`src/rtl/pipe_skid_reg.sv`:
```
// pipe_skid_reg: elastic pipeline register with a valid/ready handshake on
// both sides and a two-entry skid buffer. The input-side ready is decoded from
// the state register alone, so a downstream stall never forms a combinational
// path back to the producer.
module pipe_skid_reg #(
  parameter int DATA_WIDTH = 32
) (
  input  logic                  pipe_clock_input,
  input  logic                  pipe_reset_input,
  input  logic [DATA_WIDTH-1:0] pipe_input_data,
  input  logic                  pipe_input_valid,
  output logic                  pipe_input_ready,
  input  logic                  pipe_input_flush,
  output logic [DATA_WIDTH-1:0] pipe_output_data,
  output logic                  pipe_output_valid,
  input  logic                  pipe_output_ready,
  output logic [1:0]            pipe_output_count
);

  // Occupancy states: EMPTY holds nothing, BUSY holds main, FULL holds main+skid.
  localparam logic [1:0] ST_EMPTY = 2'd0;
  localparam logic [1:0] ST_BUSY  = 2'd1;
  localparam logic [1:0] ST_FULL  = 2'd2;

  logic [1:0]            r_state;
  logic [DATA_WIDTH-1:0] r_main;
  logic [DATA_WIDTH-1:0] r_skid;

  logic [1:0] w_state_next;
  logic       w_in_fire;
  logic       w_out_fire;
  logic       w_load_main_in;
  logic       w_load_main_skid;
  logic       w_load_skid;

  // Handshake outputs come straight from the state register.
  assign pipe_input_ready  = (r_state != ST_FULL);
  assign pipe_output_valid = (r_state != ST_EMPTY);
  assign pipe_output_data  = r_main;

  assign w_in_fire  = pipe_input_valid  & pipe_input_ready;
  assign w_out_fire = pipe_output_valid & pipe_output_ready;

  // Decode the word count from the occupancy state.
  always_comb begin
    pipe_output_count = 2'd0;
    case (r_state)
      ST_BUSY: pipe_output_count = 2'd1;
      ST_FULL: pipe_output_count = 2'd2;
      default: pipe_output_count = 2'd0;
    endcase
  end

  // Next-state and data-load decisions; flush overrides every transition.
  always_comb begin
    // NOTE: every output of this block gets a default first, so no path leaves
    // a signal unassigned and no latch is inferred.
    w_state_next     = r_state;
    w_load_main_in   = 1'b0;
    w_load_main_skid = 1'b0;
    w_load_skid      = 1'b0;
    if (pipe_input_flush) begin
      w_state_next = ST_EMPTY;
    end else begin
      case (r_state)
        ST_EMPTY: begin
          if (w_in_fire) begin
            w_state_next   = ST_BUSY;
            w_load_main_in = 1'b1;
          end
        end
        ST_BUSY: begin
          if (w_in_fire && w_out_fire) begin
            w_load_main_in = 1'b1;
          end else if (w_in_fire) begin
            w_state_next = ST_FULL;
            w_load_skid  = 1'b1;
          end else if (w_out_fire) begin
            w_state_next = ST_EMPTY;
          end
        end
        ST_FULL: begin
          if (w_out_fire) begin
            w_state_next     = ST_BUSY;
            w_load_main_skid = 1'b1;
          end
        end
        default: w_state_next = ST_EMPTY;
      endcase
    end
  end

  // Occupancy state register.
  always_ff @(posedge pipe_clock_input or negedge pipe_reset_input) begin
    // NOTE: sequential state uses non-blocking assignments so every register
    // samples the pre-edge values, independent of statement order.
    if (!pipe_reset_input) r_state <= ST_EMPTY;
    else                   r_state <= w_state_next;
  end

  // Main register: loads from the producer or drains the skid entry.
  always_ff @(posedge pipe_clock_input or negedge pipe_reset_input) begin
    // NOTE: data registers are reset too, because the output data is required
    // to read zero while reset is asserted.
    if (!pipe_reset_input)     r_main <= '0;
    else if (w_load_main_in)   r_main <= pipe_input_data;
    else if (w_load_main_skid) r_main <= r_skid;
  end

  // Skid register: catches the one word accepted while the consumer stalls.
  always_ff @(posedge pipe_clock_input or negedge pipe_reset_input) begin
    if (!pipe_reset_input) r_skid <= '0;
    else if (w_load_skid)  r_skid <= pipe_input_data;
  end

endmodule

```
`config.mk`:
```
export PLATFORM = ihp-sg13g2
export DESIGN_NAME = pipe_skid_reg
export DESIGN_NICKNAME = d
export VERILOG_FILES = /design/src/rtl/pipe_skid_reg.sv
export SDC_FILE = /design/constraint.sdc
export NUM_CORES = 1
export LEC_CHECK = 0
export BUFFER_PORTS_ARGS = -buffer_cell sg13g2_buf_2
export CAP_MARGIN = 10
export CORE_UTILIZATION = 54
export DETAILED_ROUTE_END_ITERATION = 7
export PLACE_DENSITY_LB_ADDON = 0.05
export SLEW_MARGIN = 20
export SYNTH_ARGS = -nofsm -noshare
export SYNTH_HDL_FRONTEND = slang
export SYNTH_SLANG_ARGS = --single-unit
export TNS_END_PERCENT = 100
```
`constraint.sdc`:
```
create_clock -name pipe_clock_input -period 1.3 [get_ports pipe_clock_input]
set_input_delay 0.26 -clock pipe_clock_input [delete_from_list [all_inputs] [get_ports pipe_clock_input]]
set_output_delay 0.26 -clock pipe_clock_input [all_outputs]
set_load 0.05 [all_outputs]
```
`ihp-sg13g2_excerpts/config.mk`:
```
# Excerpt of ihp-sg13g2/config.mk
# The design's config.mk overrides what is set with ?=.
export DONT_USE_CELLS += \
sg13g2_lgcp_1 \
sg13g2_sighold \
sg13g2_slgcp_1 \
sg13g2_dfrbp_2
export CORE_MARGIN ?= 17.5
export PLACE_DENSITY ?= 0.65
export MIN_ROUTING_LAYER    ?= Metal2
export MAX_ROUTING_LAYER    ?= Metal5
```
`ihp-sg13g2_excerpts/tech.lef`:
```
# Excerpt of ihp-sg13g2/lef/sg13g2_tech.lef
LAYER Metal1
  TYPE ROUTING ;
  DIRECTION HORIZONTAL ;
  PITCH 0.42 ;
  WIDTH 0.16 ;
END Metal1
LAYER Metal2
  TYPE ROUTING ;
  DIRECTION VERTICAL ;
  PITCH 0.48 ;
  WIDTH 0.20 ;
END Metal2
LAYER Metal3
  TYPE ROUTING ;
  DIRECTION HORIZONTAL ;
  PITCH 0.42 ;
  WIDTH 0.20 ;
END Metal3
LAYER Metal4
  TYPE ROUTING ;
  DIRECTION VERTICAL ;
  PITCH 0.48 ;
  WIDTH 0.20 ;
END Metal4
LAYER Metal5
  TYPE ROUTING ;
  DIRECTION HORIZONTAL ;
  PITCH 0.42 ;
  WIDTH 0.20 ;
END Metal5
# Excerpt of ihp-sg13g2/lef/sg13g2_stdcell.lef
SITE CoreSite
  CLASS CORE ;
  SIZE 0.48 BY 3.78 ;
END CoreSite
```
`ihp-sg13g2_excerpts/setRC.tcl`:
```
# Excerpt of ihp-sg13g2/setRC.tcl
# kohm/um and pF/um, for estimates until the routed wires are extracted.
set_layer_rc -layer Metal2 -resistance 2.53519E-03 -capacitance 1.69121E-04
set_layer_rc -layer Metal3 -resistance 1.54329E-03 -capacitance 1.82832E-04
set_layer_rc -layer Metal4 -resistance 6.31424E-04 -capacitance 1.66454E-04
set_layer_rc -layer Metal5 -resistance 6.84051E-04 -capacitance 8.57431E-05
set_wire_rc -signal -resistance 2.07259E-03 -capacitance 1.73072E-04
set_wire_rc -clock -resistance 2.48603E-03 -capacitance 1.44812E-04
```
`ihp-sg13g2_excerpts/cells.lib`:
```
/* Parts of the Liberty data used for synthesis and timing (excerpt, values as in the source). It
   holds, for a selection of cell families, the type with the most total area after synthesis of the
   first run. Some cells of the worst setup path after synthesis of the first run are included.
   Delay tables are given for some arcs of that path. Other cells, attributes and tables are
   omitted. */
/* ihp-sg13g2/lib/sg13g2_stdcell_typ_1p20V_25C.lib */
library (sg13g2_stdcell_typ_1p20V_25C) {
  delay_model : table_lookup;
  capacitive_load_unit (1,pf);
  leakage_power_unit : "1pW";
  time_unit : "1ns";
  voltage_unit : "1V";
  nom_temperature : 25;
  nom_voltage : 1.2;
  operating_conditions (sg13g2_stdcell_typ_1p20V_25C) {
    process : 1;
    temperature : 25;
    voltage : 1.2;
  }
  lu_table_template (TIMING_DELAY_7x7ds1) {
    variable_1 : input_net_transition;
    variable_2 : total_output_net_capacitance;
  }
  cell (sg13g2_buf_4) {
    area : 14.5152;
    pin (X) {
      direction : "output";
      function : "A";
      max_capacitance : 1.2;
      timing () {
        related_pin : "A";
        timing_sense : positive_unate;
        timing_type : combinational;
        cell_fall (TIMING_DELAY_7x7ds1) {
          index_1 ("0.0186, 0.0966, 0.174, 0.3294, 0.6408, 1.263, 2.5074");
          index_2 ("0.001, 0.0936, 0.156, 0.2592, 0.432, 0.72, 1.2");
          values ( \
            "0.0624446, 0.126646, 0.162059, 0.219971, 0.3164, 0.47678, 0.744084", \
            "0.0998451, 0.165055, 0.200625, 0.258456, 0.354944, 0.515315, 0.782426", \
            "0.124525, 0.191821, 0.227359, 0.285247, 0.381483, 0.541902, 0.809068", \
            "0.159644, 0.231784, 0.267445, 0.325087, 0.421314, 0.581694, 0.848629", \
            "0.206049, 0.287523, 0.324136, 0.381138, 0.476863, 0.636349, 0.903047", \
            "0.260422, 0.356317, 0.393672, 0.451581, 0.546171, 0.704788, 0.970741", \
            "0.316414, 0.433542, 0.476436, 0.536923, 0.632485, 0.792146, 1.05667" \
          );
        }
      }
    }
    pin (A) {
      direction : "input";
      capacitance : 0.00370215;
    }
  }
  cell (sg13g2_buf_8) {
    area : 23.5872;
    cell_leakage_power : 692.69;
    pin (X) {
      direction : "output";
      function : "A";
      max_capacitance : 2.4;
    }
    pin (A) {
      direction : "input";
      capacitance : 0.00856578;
    }
  }
  cell (sg13g2_dfrbpq_1) {
    area : 48.9888;
    cell_leakage_power : 510.516;
    pin (Q) {
      direction : "output";
      function : "IQ";
      max_capacitance : 0.3;
    }
    pin (CLK) {
      direction : "input";
      capacitance : 0.00276968;
    }
    pin (D) {
      direction : "input";
      capacitance : 0.00141962;
    }
    pin (RESET_B) {
      direction : "input";
      capacitance : 0.00508666;
    }
    ff (IQ,IQN) {
      clear : "RESET_B'";
      clocked_on : "CLK";
      next_state : "D";
    }
  }
  cell (sg13g2_mux2_1) {
    area : 18.144;
    cell_leakage_power : 246.339;
    pin (X) {
      direction : "output";
      function : "(!S*A0)+(S*A1)";
      max_capacitance : 0.3;
      timing () {
        related_pin : "A0";
        timing_sense : positive_unate;
        timing_type : combinational;
        cell_fall (TIMING_DELAY_7x7ds1) {
          index_1 ("0.0186, 0.0966, 0.174, 0.3294, 0.6408, 1.263, 2.5074");
          index_2 ("0.001, 0.0234, 0.039, 0.0648, 0.108, 0.18, 0.3");
          values ( \
            "0.0971854, 0.171616, 0.209093, 0.267538, 0.363944, 0.523848, 0.790087", \
            "0.128783, 0.204304, 0.241968, 0.300432, 0.396833, 0.557041, 0.823281", \
            "0.152721, 0.23051, 0.268471, 0.327405, 0.423886, 0.583899, 0.850116", \
            "0.188436, 0.271403, 0.310242, 0.369712, 0.466601, 0.626813, 0.893201", \
            "0.238917, 0.332161, 0.371955, 0.432103, 0.529344, 0.689808, 0.956511", \
            "0.307178, 0.415934, 0.45792, 0.520382, 0.617178, 0.778138, 1.04525", \
            "0.401057, 0.532151, 0.580746, 0.646987, 0.747363, 0.908586, 1.17439" \
          );
        }
      }
    }
    pin (A0) {
      direction : "input";
      capacitance : 0.00278055;
    }
    pin (A1) {
      direction : "input";
      capacitance : 0.00288461;
    }
    pin (S) {
      direction : "input";
      capacitance : 0.00505031;
    }
  }
  cell (sg13g2_nand3b_1) {
    area : 12.7008;
    pin (Y) {
      direction : "output";
      function : "!(!A_N*B*C)";
      max_capacitance : 0.3;
      timing () {
        related_pin : "B";
        timing_sense : negative_unate;
        timing_type : combinational;
        cell_fall (TIMING_DELAY_7x7ds1) {
          index_1 ("0.0186, 0.0966, 0.174, 0.3294, 0.6408, 1.263, 2.5074");
          index_2 ("0.001, 0.0234, 0.039, 0.0648, 0.108, 0.18, 0.3");
          values ( \
            "0.0562315, 0.19242, 0.285745, 0.439816, 0.697499, 1.12695, 1.84265", \
            "0.0810279, 0.225939, 0.319727, 0.47418, 0.73225, 1.16213, 1.87851", \
            "0.0980159, 0.25704, 0.352557, 0.507577, 0.765987, 1.19567, 1.91296", \
            "0.121287, 0.31072, 0.413477, 0.572987, 0.832639, 1.26295, 1.97972", \
            "0.153734, 0.397579, 0.516569, 0.692803, 0.964421, 1.39853, 2.11516", \
            "0.200712, 0.527741, 0.677613, 0.888549, 1.195, 1.65775, 2.38904", \
            "0.271947, 0.712413, 0.913553, 1.18291, 1.56147, 2.09513, 2.89043" \
          );
        }
      }
    }
    pin (A_N) {
      direction : "input";
      capacitance : 0.00222256;
    }
    pin (B) {
      direction : "input";
      capacitance : 0.00297309;
    }
    pin (C) {
      direction : "input";
      capacitance : 0.00298984;
    }
  }
}
```
Yosys cells after proc, flatten, opt, wreduce, memory -nomap -nowiden
Index checks and enable logic that the tools add are counted.

Reductions and logical operators: 5. Eq/ne operators: 7. Bitwise logic cells: 2. Multiplexer cells: 20.

Operators by type and width (number): two-way mux 32 bit (2); two-way mux 2 bit (6); two-way mux 1 bit (9); inequality test 3 bit, second input constant (3); one-hot mux 2 bit (3 select lines) (1); inequality test 4 bit, second input constant (1); one-hot mux 2 bit (2 select lines) (1); AND reduction 4 bit (1); nonzero test 2 bit (2); AND 1 bit (2); == test 2 x 1 -> 1 bit, second input constant (1); == test 2 bit, second input constant (1); zero test 2 bit (1); inequality test 2 bit, second input constant (1); one-hot mux 1 bit (2 select lines) (1); logical AND 1 bit (1).

Register bits: 66. Logic and storage cells: 37.

Longest topological paths before layout
Gate-level depths: netlist of the first run.

Depth after elaboration: 7. Gate-level depth with buffers: 6. Gate-level depth less buffers: 4.

The excerpt's cells in the synthesized netlist of the first run
Cells by type: dfrbpq_1 (number 66, area 3233.3 sq um); mux2_1 (number 94, area 1705.5 sq um); buf_8 (number 6, area 141.5 sq um); buf_4 (number 1, area 14.5 sq um); nand3b_1 (number 1, area 12.7 sq um); types not in the excerpt (14) (number 20, area 223.1 sq um); all cells (number 188, area 5330.7 sq um).

Cell delays on the worst setup path before layout of the first run
OpenSTA, ideal clock, no wires.

Kind: register to register. Clock arrival at the launching flip-flop: 0.0000 ns.

Arc by arc: dfrbpq_1 (timing arc CLK to Q, edges rise to rise, input slew 0.0000 ns, load 0.0200 pF, arc delay 0.2027 ns, arrival at the output 0.2027 ns); nor2b_2 (timing arc B_N to Y, edges rise to rise, input slew 0.0903 ns, load 0.0621 pF, arc delay 0.2932 ns, arrival at the output 0.4959 ns); nand3b_1 (timing arc B to Y, edges rise to fall, input slew 0.2686 ns, load 0.0036 pF, arc delay 0.1324 ns, arrival at the output 0.6282 ns); buf_4 (timing arc A to X, edges fall to fall, input slew 0.0874 ns, load 0.0353 pF, arc delay 0.1195 ns, arrival at the output 0.7478 ns); buf_8 (timing arc A to X, edges fall to fall, input slew 0.0431 ns, load 0.0500 pF, arc delay 0.0921 ns, arrival at the output 0.8398 ns); mux2_1 (timing arc S to X, edges fall to fall, input slew 0.0348 ns, load 0.0027 pF, arc delay 0.1197 ns, arrival at the output 0.9595 ns); mux2_1 (timing arc A0 to X, edges fall to fall, input slew 0.0394 ns, load 0.0014 pF, arc delay 0.1070 ns, arrival at the output 1.0666 ns).

Data arrival time: 1.0666 ns. Data required time: 1.1783 ns. Path slack: 0.1117 ns.

==> summary.md, run 1 <==
| Metric | Value |
|---|---|
| R2R cell count | `6` |
| Initial core utilization | `57.0%` |
| Clk slew on worst S/H paths | `0.03 ns` |
| Via/cell ratio | `5.49` |
| Pre-CTS WS | `0.0468 ns` |
| Fillcell total | `398` |
| First-pass GRT wire length | `13300 microns` |
| Post-Place Cells | `281` |
| DPL Wire Length | `6610 microns` |
| # port buffers | `72` |
| DR iter-0 viols | `46` |
| N_diodes | `0` |
| Final Skew | `0.00198 ns` |
| Fin util | `70.4%` |
| Fin nets | `341` |
| Crit Reg-Reg Endpoint | `pipe_output_data[30]` |
| Slew HR | `91.3%` |
| Hold_ws | `0.0766 ns` |
| Clock power share | `25.2%` |
| Final Max Tran Viols | `0` |
| Clock tree root buffer cell | `buf_4` |
| Commonest non-fill, non-tap cell in the layout | `mux2_1` |
| Final hold viol count | `0` |
| Power per Cell Area | `917 mW/mm^2` |
| Commonest cells after routing, fill and taps aside | `94 x mux2_1, 84 x buf_2, 66 x dfrbpq_1` |
| Hold WC Path Type | `input port to flip-flop` |
| Syn Inst Count | `188` |
| Max IR drop VDD | `7.86 mV` |
| Crit-path max FO | `5` |
| Die Y | `134 microns` |
| Crit Path Category | `flip-flop to primary output` |
| WL final | `8440 microns` |
| GP Congestion | `0.534` |
| Layout area overhead | `23.5%` |
| Wire per inst | `26.7 microns` |
| Tap cell count | `0` |
| Startpoint types | `flip-flop` |
| Reg-to-reg startpoint | `r_state[1]` |
| Die footprint | `0.0181 sq mm` |
| Crit end category | `primary output` |
| Setup violations, final | `0` |
| First drt pass iteration count | `4` |
| Worst Hold Depth | `2` |
| Worst-margin pin slew | `0.219 ns` |
| Gr ovfl total | `0` |
| WP data arrival | `0.96 ns` |
| Reg-to-reg slack, setup | `0.08 ns` |
| Max Fclk | `0.818 GHz` |
| Crit-path leading delay family | `flip-flops` |
| Cell area after synthesis | `0.00533 sq mm` |
| Final Cycle Share | `94.0%` |
| Fin cells | `316` |
| Failing checks | `fanout limit` |
| WP buf/inv | `2` |
| Share of cells above drive strength 1 | `35.1%` |
| Internal | `4780 uW` |
| Min Tclk post-route | `1.22 ns` |
| Sw Share | `20.7%` |
| Drt drc | `0` |
| Worst Hold Launch | `pipe_input_flush` |
| Initial antenna violation count | `0` |
| DR vias | `1734` |
| Leak pwr | `0.226 uW` |
| Tot GR Track Use | `6.82%` |
| Flops & latches, synth | `66` |
| Hold endpoint | `r_state[1]` |
| Comb pwr share | `16.8%` |
| CP cell instances | `nor2b_2, buf_1, buf_2` |
| Synth Area per Inst | `28.4 sq um` |
| Largest net degree at the start of global routing | `17` |
| Worst-Skew Late Latency | `0.33 ns` |
| Synth warn | `1` |
| CTS max path bufs | `2` |
| Switch Pwr | `1250 uW` |
| Htree depth | `4` |
| Flop pwr share | `58.0%` |
| Core box area | `0.00934 sq mm` |
| CP required | `1.04 ns` |
| Clock sink total | `66` |
| Number of I/O pins | `73` |
| TritonCTS clock tree | `done` |
| Status | `finished with violations` |
| Max-fanout violation count | `1` |
| CP startpoint | `r_state[1]` |
| WP depth | `3` |
| Overall die width | `134 microns` |
| Post-Syn Nets | `225` |
| Synth cell types | `19` |
| Final setup margin | `0.0782 ns` |
| CP max stage cell | `dfrbpq_1` |
| Max Cap Viol | `0` |
| Total CTS buffers | `17` |
| Hold buffers post-CTS | `0` |
| Routed Antenna Nets | `0` |
| CP peak stage delay | `0.23 ns` |
| Row Count | `25` |
| Design Power | `6030 uW` |
| Seq/Total Area, Yosys | `60.7%` |
| Vias in the first global route | `2039` |
==> flip-flops by register name, summed over array words and instances (netlist names) <==
| register | count |
|---|---|
| pipe_output_data | 32 |
| r_state | 2 |
| r_skid | 32 |
==> worst register-to-register path: cells and delay by family, from the launching register on <==
family	cells	stage delay, ns
multiplexers	2	0.26
buffers and inverters	2	0.29
AND/OR/NAND/NOR	2	0.32
flip-flops	1	0.23
==> metal layers <==
metal	wire length, microns	vias to the layer above	track usage [%]
Metal1	-	972	-
Metal3	4000	11	11.7
Metal4	24	0	0
Metal5	0	-	0
Metal2	4420	751	16.0
==> final cells by class <==
| type | instances | area (sq um) | share of cell area (%) |
|---|---|---|---|
| repair buffers | 107 | 967 | 14.7 |
| clock inverters | 14 | 76.2 | 1.16 |
| clock buffers | 17 | 392 | 5.95 |
| inverters | 3 | 16.3 | 0.248 |
| multi-input cells | 109 | 1900 | 28.8 |
| flip-flops and latches | 66 | 3230 | 49.1 |
==> Yosys cell counts <==
cell,instances,area (sq um)
nor4_2,1,21.8
mux2_2,2,39.9
nand3b_1,1,12.7
mux2_1,94,1710
nand2_1,1,7.26
buf_4,1,14.5
xor2_1,1,14.5
nand2b_2,1,14.5
nor3_2,1,16.3
inv_1,3,16.3
a22oi_1,1,10.8
dfrbpq_1,66,3230
buf_2,3,27.2
nor3_1,1,9.07
buf_8,6,142
a21oi_1,1,9.07
nor2b_1,1,9.07
nor2_1,2,14.5
nor2b_2,1,12.7
==> what timing repair did <==
item	4_1_cts	5_1_grt
gates resized for setup	0	0
setup buffers	0	4
setup endpoints to repair	0	17
==> worst max-delay path by stage <==
stage / slack [ns] / end
2_1_floorplan: 0.11 / pipe_output_data[0]
3_3_place_gp: 0.1 / r_skid[26]
3_5_place_dp: 0.05 / r_skid[22]
4_1_cts: 0.06 / pipe_output_data[30]
5_1_grt: -0.01 / pipe_output_data[30]
6_report: 0.08 / pipe_output_count[1]
==> power groups by stage <==
stage / Clock, uW / Combinational, uW / Sequential (uW)
floorplan: 0 / 415 / 3800
global placement: 0 / 1010 / 3530
detailed placement: 0 / 1020 / 3530
CTS: 1540 / 1030 / 3510
global route: 1630 / 1090 / 3550
finish: 1520 / 1020 / 3500
==> metrics by stage <==
step,instance area (sq um),TNS (ns)
after floorplan,5330,0
after global placement,6090,0
after detailed placement,6090,0
after CTS,6550,0
after global routing,6580,-0.0176
final,6580,0
==> kinds of logic after synthesis <==
group | synth area share (%)
buffers and inverters | 3.74
multiplexers | 32.7
AO/OA/AOI/OAI | 0.374
XOR/XNOR | 0.272
AND/OR/NAND/NOR | 2.21
flip-flops | 60.7
No activity file was read; power rests on OpenSTA's default activity.
==> run 2: changes to the inputs <==
--- a/config.mk
+++ b/config.mk
@@ -7,6 +7,7 @@
 export LEC_CHECK = 0
 export BUFFER_PORTS_ARGS = -buffer_cell sg13g2_buf_2
 export CAP_MARGIN = 10
+export CORE_MARGIN = 20
 export CORE_UTILIZATION = 54
 export DETAILED_ROUTE_END_ITERATION = 7
 export PLACE_DENSITY_LB_ADDON = 0.05
==> run 2 against run 1 <==
  * The run still ends with fanout limit unresolved
  * First-iteration DRC count grew 22%
  * Clock power is essentially flat
  * Clock-buffer cell count is the same
  * Design area is essentially flat
  * Critical path type unchanged
  * Largest power group unchanged
==> summary.md, run 2 (same netlist as run 1, synthesis figures left out) <==
| Metric | Value |
|---|---|
| Via/cell ratio | `5.42 (-1.1%)` |
| Htree depth | `4 (unchanged)` |
| Slew HR | `92.5% (+1.3 points)` |
| Max-fanout violation count | `1 (unchanged)` |
| Row Count | `25 (unchanged)` |
| Worst-margin pin slew | `0.187 ns (-0.0320 ns)` |
| CP required | `1.04 ns (about the same)` |
| Hold WC Path Type | `input port to flip-flop` |
| WL final | `8640 microns (+2.4%)` |
| R2R cell count | `6 (unchanged)` |
| Max Cap Viol | `0 (unchanged)` |
| Design Power | `6050 uW (+0.20%)` |
| Layout area overhead | `23.6% (about the same)` |
| Startpoint types | `flip-flop` |
| Gr ovfl total | `0 (unchanged)` |
| Commonest non-fill, non-tap cell in the layout | `mux2_1` |
| First-pass GRT wire length | `13500 microns (+1.5%)` |
| Tot GR Track Use | `6.46% (-0.37 points)` |
| Post-cts gate resize count | `0 (unchanged)` |
| Clock sink total | `66 (unchanged)` |
| DPL Wire Length | `6900 microns (+4.4%)` |
| Die footprint | `0.0194 sq mm (+7.6%)` |
| Setup_tns | `0 ns (unchanged)` |
| CTS max path bufs | `2 (unchanged)` |
| Global Route Metal4 Usage | `0% (unchanged)` |
| WP data arrival | `0.88 ns (-0.08 ns)` |
| Final Cycle Share | `87.7% (-6.2 points)` |
| Crit end category | `primary output` |
| Fin cells | `311 (-1.6%)` |
| Initial antenna violation count | `0 (unchanged)` |
| Final hold viol count | `0 (unchanged)` |
| TritonCTS clock tree | `done` |
| GR Util Metal2 | `14.7% (-1.3 points)` |
| Routed Antenna Nets | `0 (unchanged)` |
| First drt pass iteration count | `4 (unchanged)` |
| Crit Path Category | `flip-flop to primary output` |
| Vias in the first global route | `2004 (-1.7%)` |
| Postcts setup bufs | `0 (unchanged)` |
| Hold buffers post-CTS | `0 (unchanged)` |
| RSZ-0062 raised after global routing | `false` |
| N_diodes | `0 (unchanged)` |
| Final Skew | `0.00607 ns (+0.00408 ns)` |
| Share of cells above drive strength 1 | `35.7% (+0.56 points)` |
| Most used routing layer in global routing | `Metal2` |
| Fillcell total | `401 (+0.75%)` |
| Fin nets | `336 (-1.5%)` |
| Overall die width | `139 microns (+3.7%)` |
| Crit-path max FO | `4 (-1)` |
| Core box area | `0.00934 sq mm (unchanged)` |
| Clock tree root buffer cell | `buf_4` |
| Clk slew on worst S/H paths | `0.03 ns (about the same)` |
| Max Fclk | `0.877 GHz (+7.1%)` |
| Worst Hold Depth | `2 (unchanged)` |
| Final setup margin | `0.159 ns (+0.0811 ns)` |
| Metal3 Resource Use GR | `11.5% (-0.26 points)` |
| # port buffers | `72 (unchanged)` |
| Setup violations, final | `0 (unchanged)` |
| Power per Cell Area | `918 mW/mm^2 (+0.14%)` |
| Status | `finished with violations` |
| Number of I/O pins | `73 (unchanged)` |
| Wire per inst | `27.8 microns (+4.1%)` |
| Min Tclk post-route | `1.14 ns (-0.0811 ns)` |
| Commonest cells after routing, fill and taps aside | `94 x mux2_1, 80 x buf_2, 66 x dfrbpq_1` |
| Final Max Tran Viols | `0 (unchanged)` |
| DR vias | `1687 (-2.7%)` |
| Drt drc | `0 (unchanged)` |
| Pre-CTS WS | `0.0963 ns (+0.0495 ns)` |
| Worst-Skew Late Latency | `0.33 ns (about the same)` |
| Failing checks | `fanout limit` |
| DR iter-0 viols | `56 (+22%)` |
| Tap cell count | `0 (unchanged)` |
| GP Congestion | `0.549 (+2.8%)` |
| Die Y | `139 microns (+3.7%)` |
| Leak pwr | `0.227 uW (+0.35%)` |
| Post-Place Cells | `280 (-0.36%)` |
| Max IR drop VDD | `8.28 mV (+5.3%)` |
| Total CTS buffers | `17 (unchanged)` |
| Initial core utilization | `57.0% (unchanged)` |
| Largest net degree at the start of global routing | `17 (unchanged)` |
-- run 2: cell types whose count changed in the layout (fill, tap and decap cells not counted), sizes merged --
cell / delta
buf: -5
-- run 2: area by class of cell --
cell class              count  area (sq um)  area share [%]
clock buffers              17           392            5.95
multi-input cells         109          1900            28.8
flip-flops and latches     66          3230            49.1
clock inverters            14          76.2            1.16
inverters                   3          16.3           0.248
repair buffers            102           971            14.7
-- run 2: layer usage --
layer	vias to the layer above	wire length, microns
Metal5	-	0
Metal4	0	62
Metal3	8	4090
Metal2	717	4490
Metal1	962	-
-- run 2: path summary, 6_finish.rpt --
check / from / endpoint / slack [ns]
worst max-delay path: r_state[1] / pipe_output_count[0] / 0.16
worst min-delay path: pipe_input_flush / r_state[0] / 0.07
worst max register to register: r_state[1] / pipe_output_data[2] / 0.17
worst min register to register: r_skid[6] / r_skid[6] / 0.32
max in group asynchronous: pipe_reset_input / pipe_output_data[17] / 0.76
min in group asynchronous: pipe_reset_input / r_skid[21] / 0.31
-- run 2: critical path, cell delays in order, from the launching register on --
cell and delay [ns]:
dfrbpq_1 0.18, buf_1 0.11, nor2_1 0.10, buf_2 0.17
-- run 2: per-stage QoR --
step,cell area [sq um],utilization [%],hold slack [ns]
2_1_floorplan,5330,-,0.299
3_3_place_gp,6120,65.5,0.309
3_5_place_dp,6120,65.5,0.309
4_1_cts,6590,70.5,0.0624
5_1_grt,6590,70.5,0.0500
6_report,6590,70.5,0.0683
-- run 2: report_power, final --
group          switching [uW]  internal, uW
clock network             572           958
logic                     529           482
registers                 157          3350
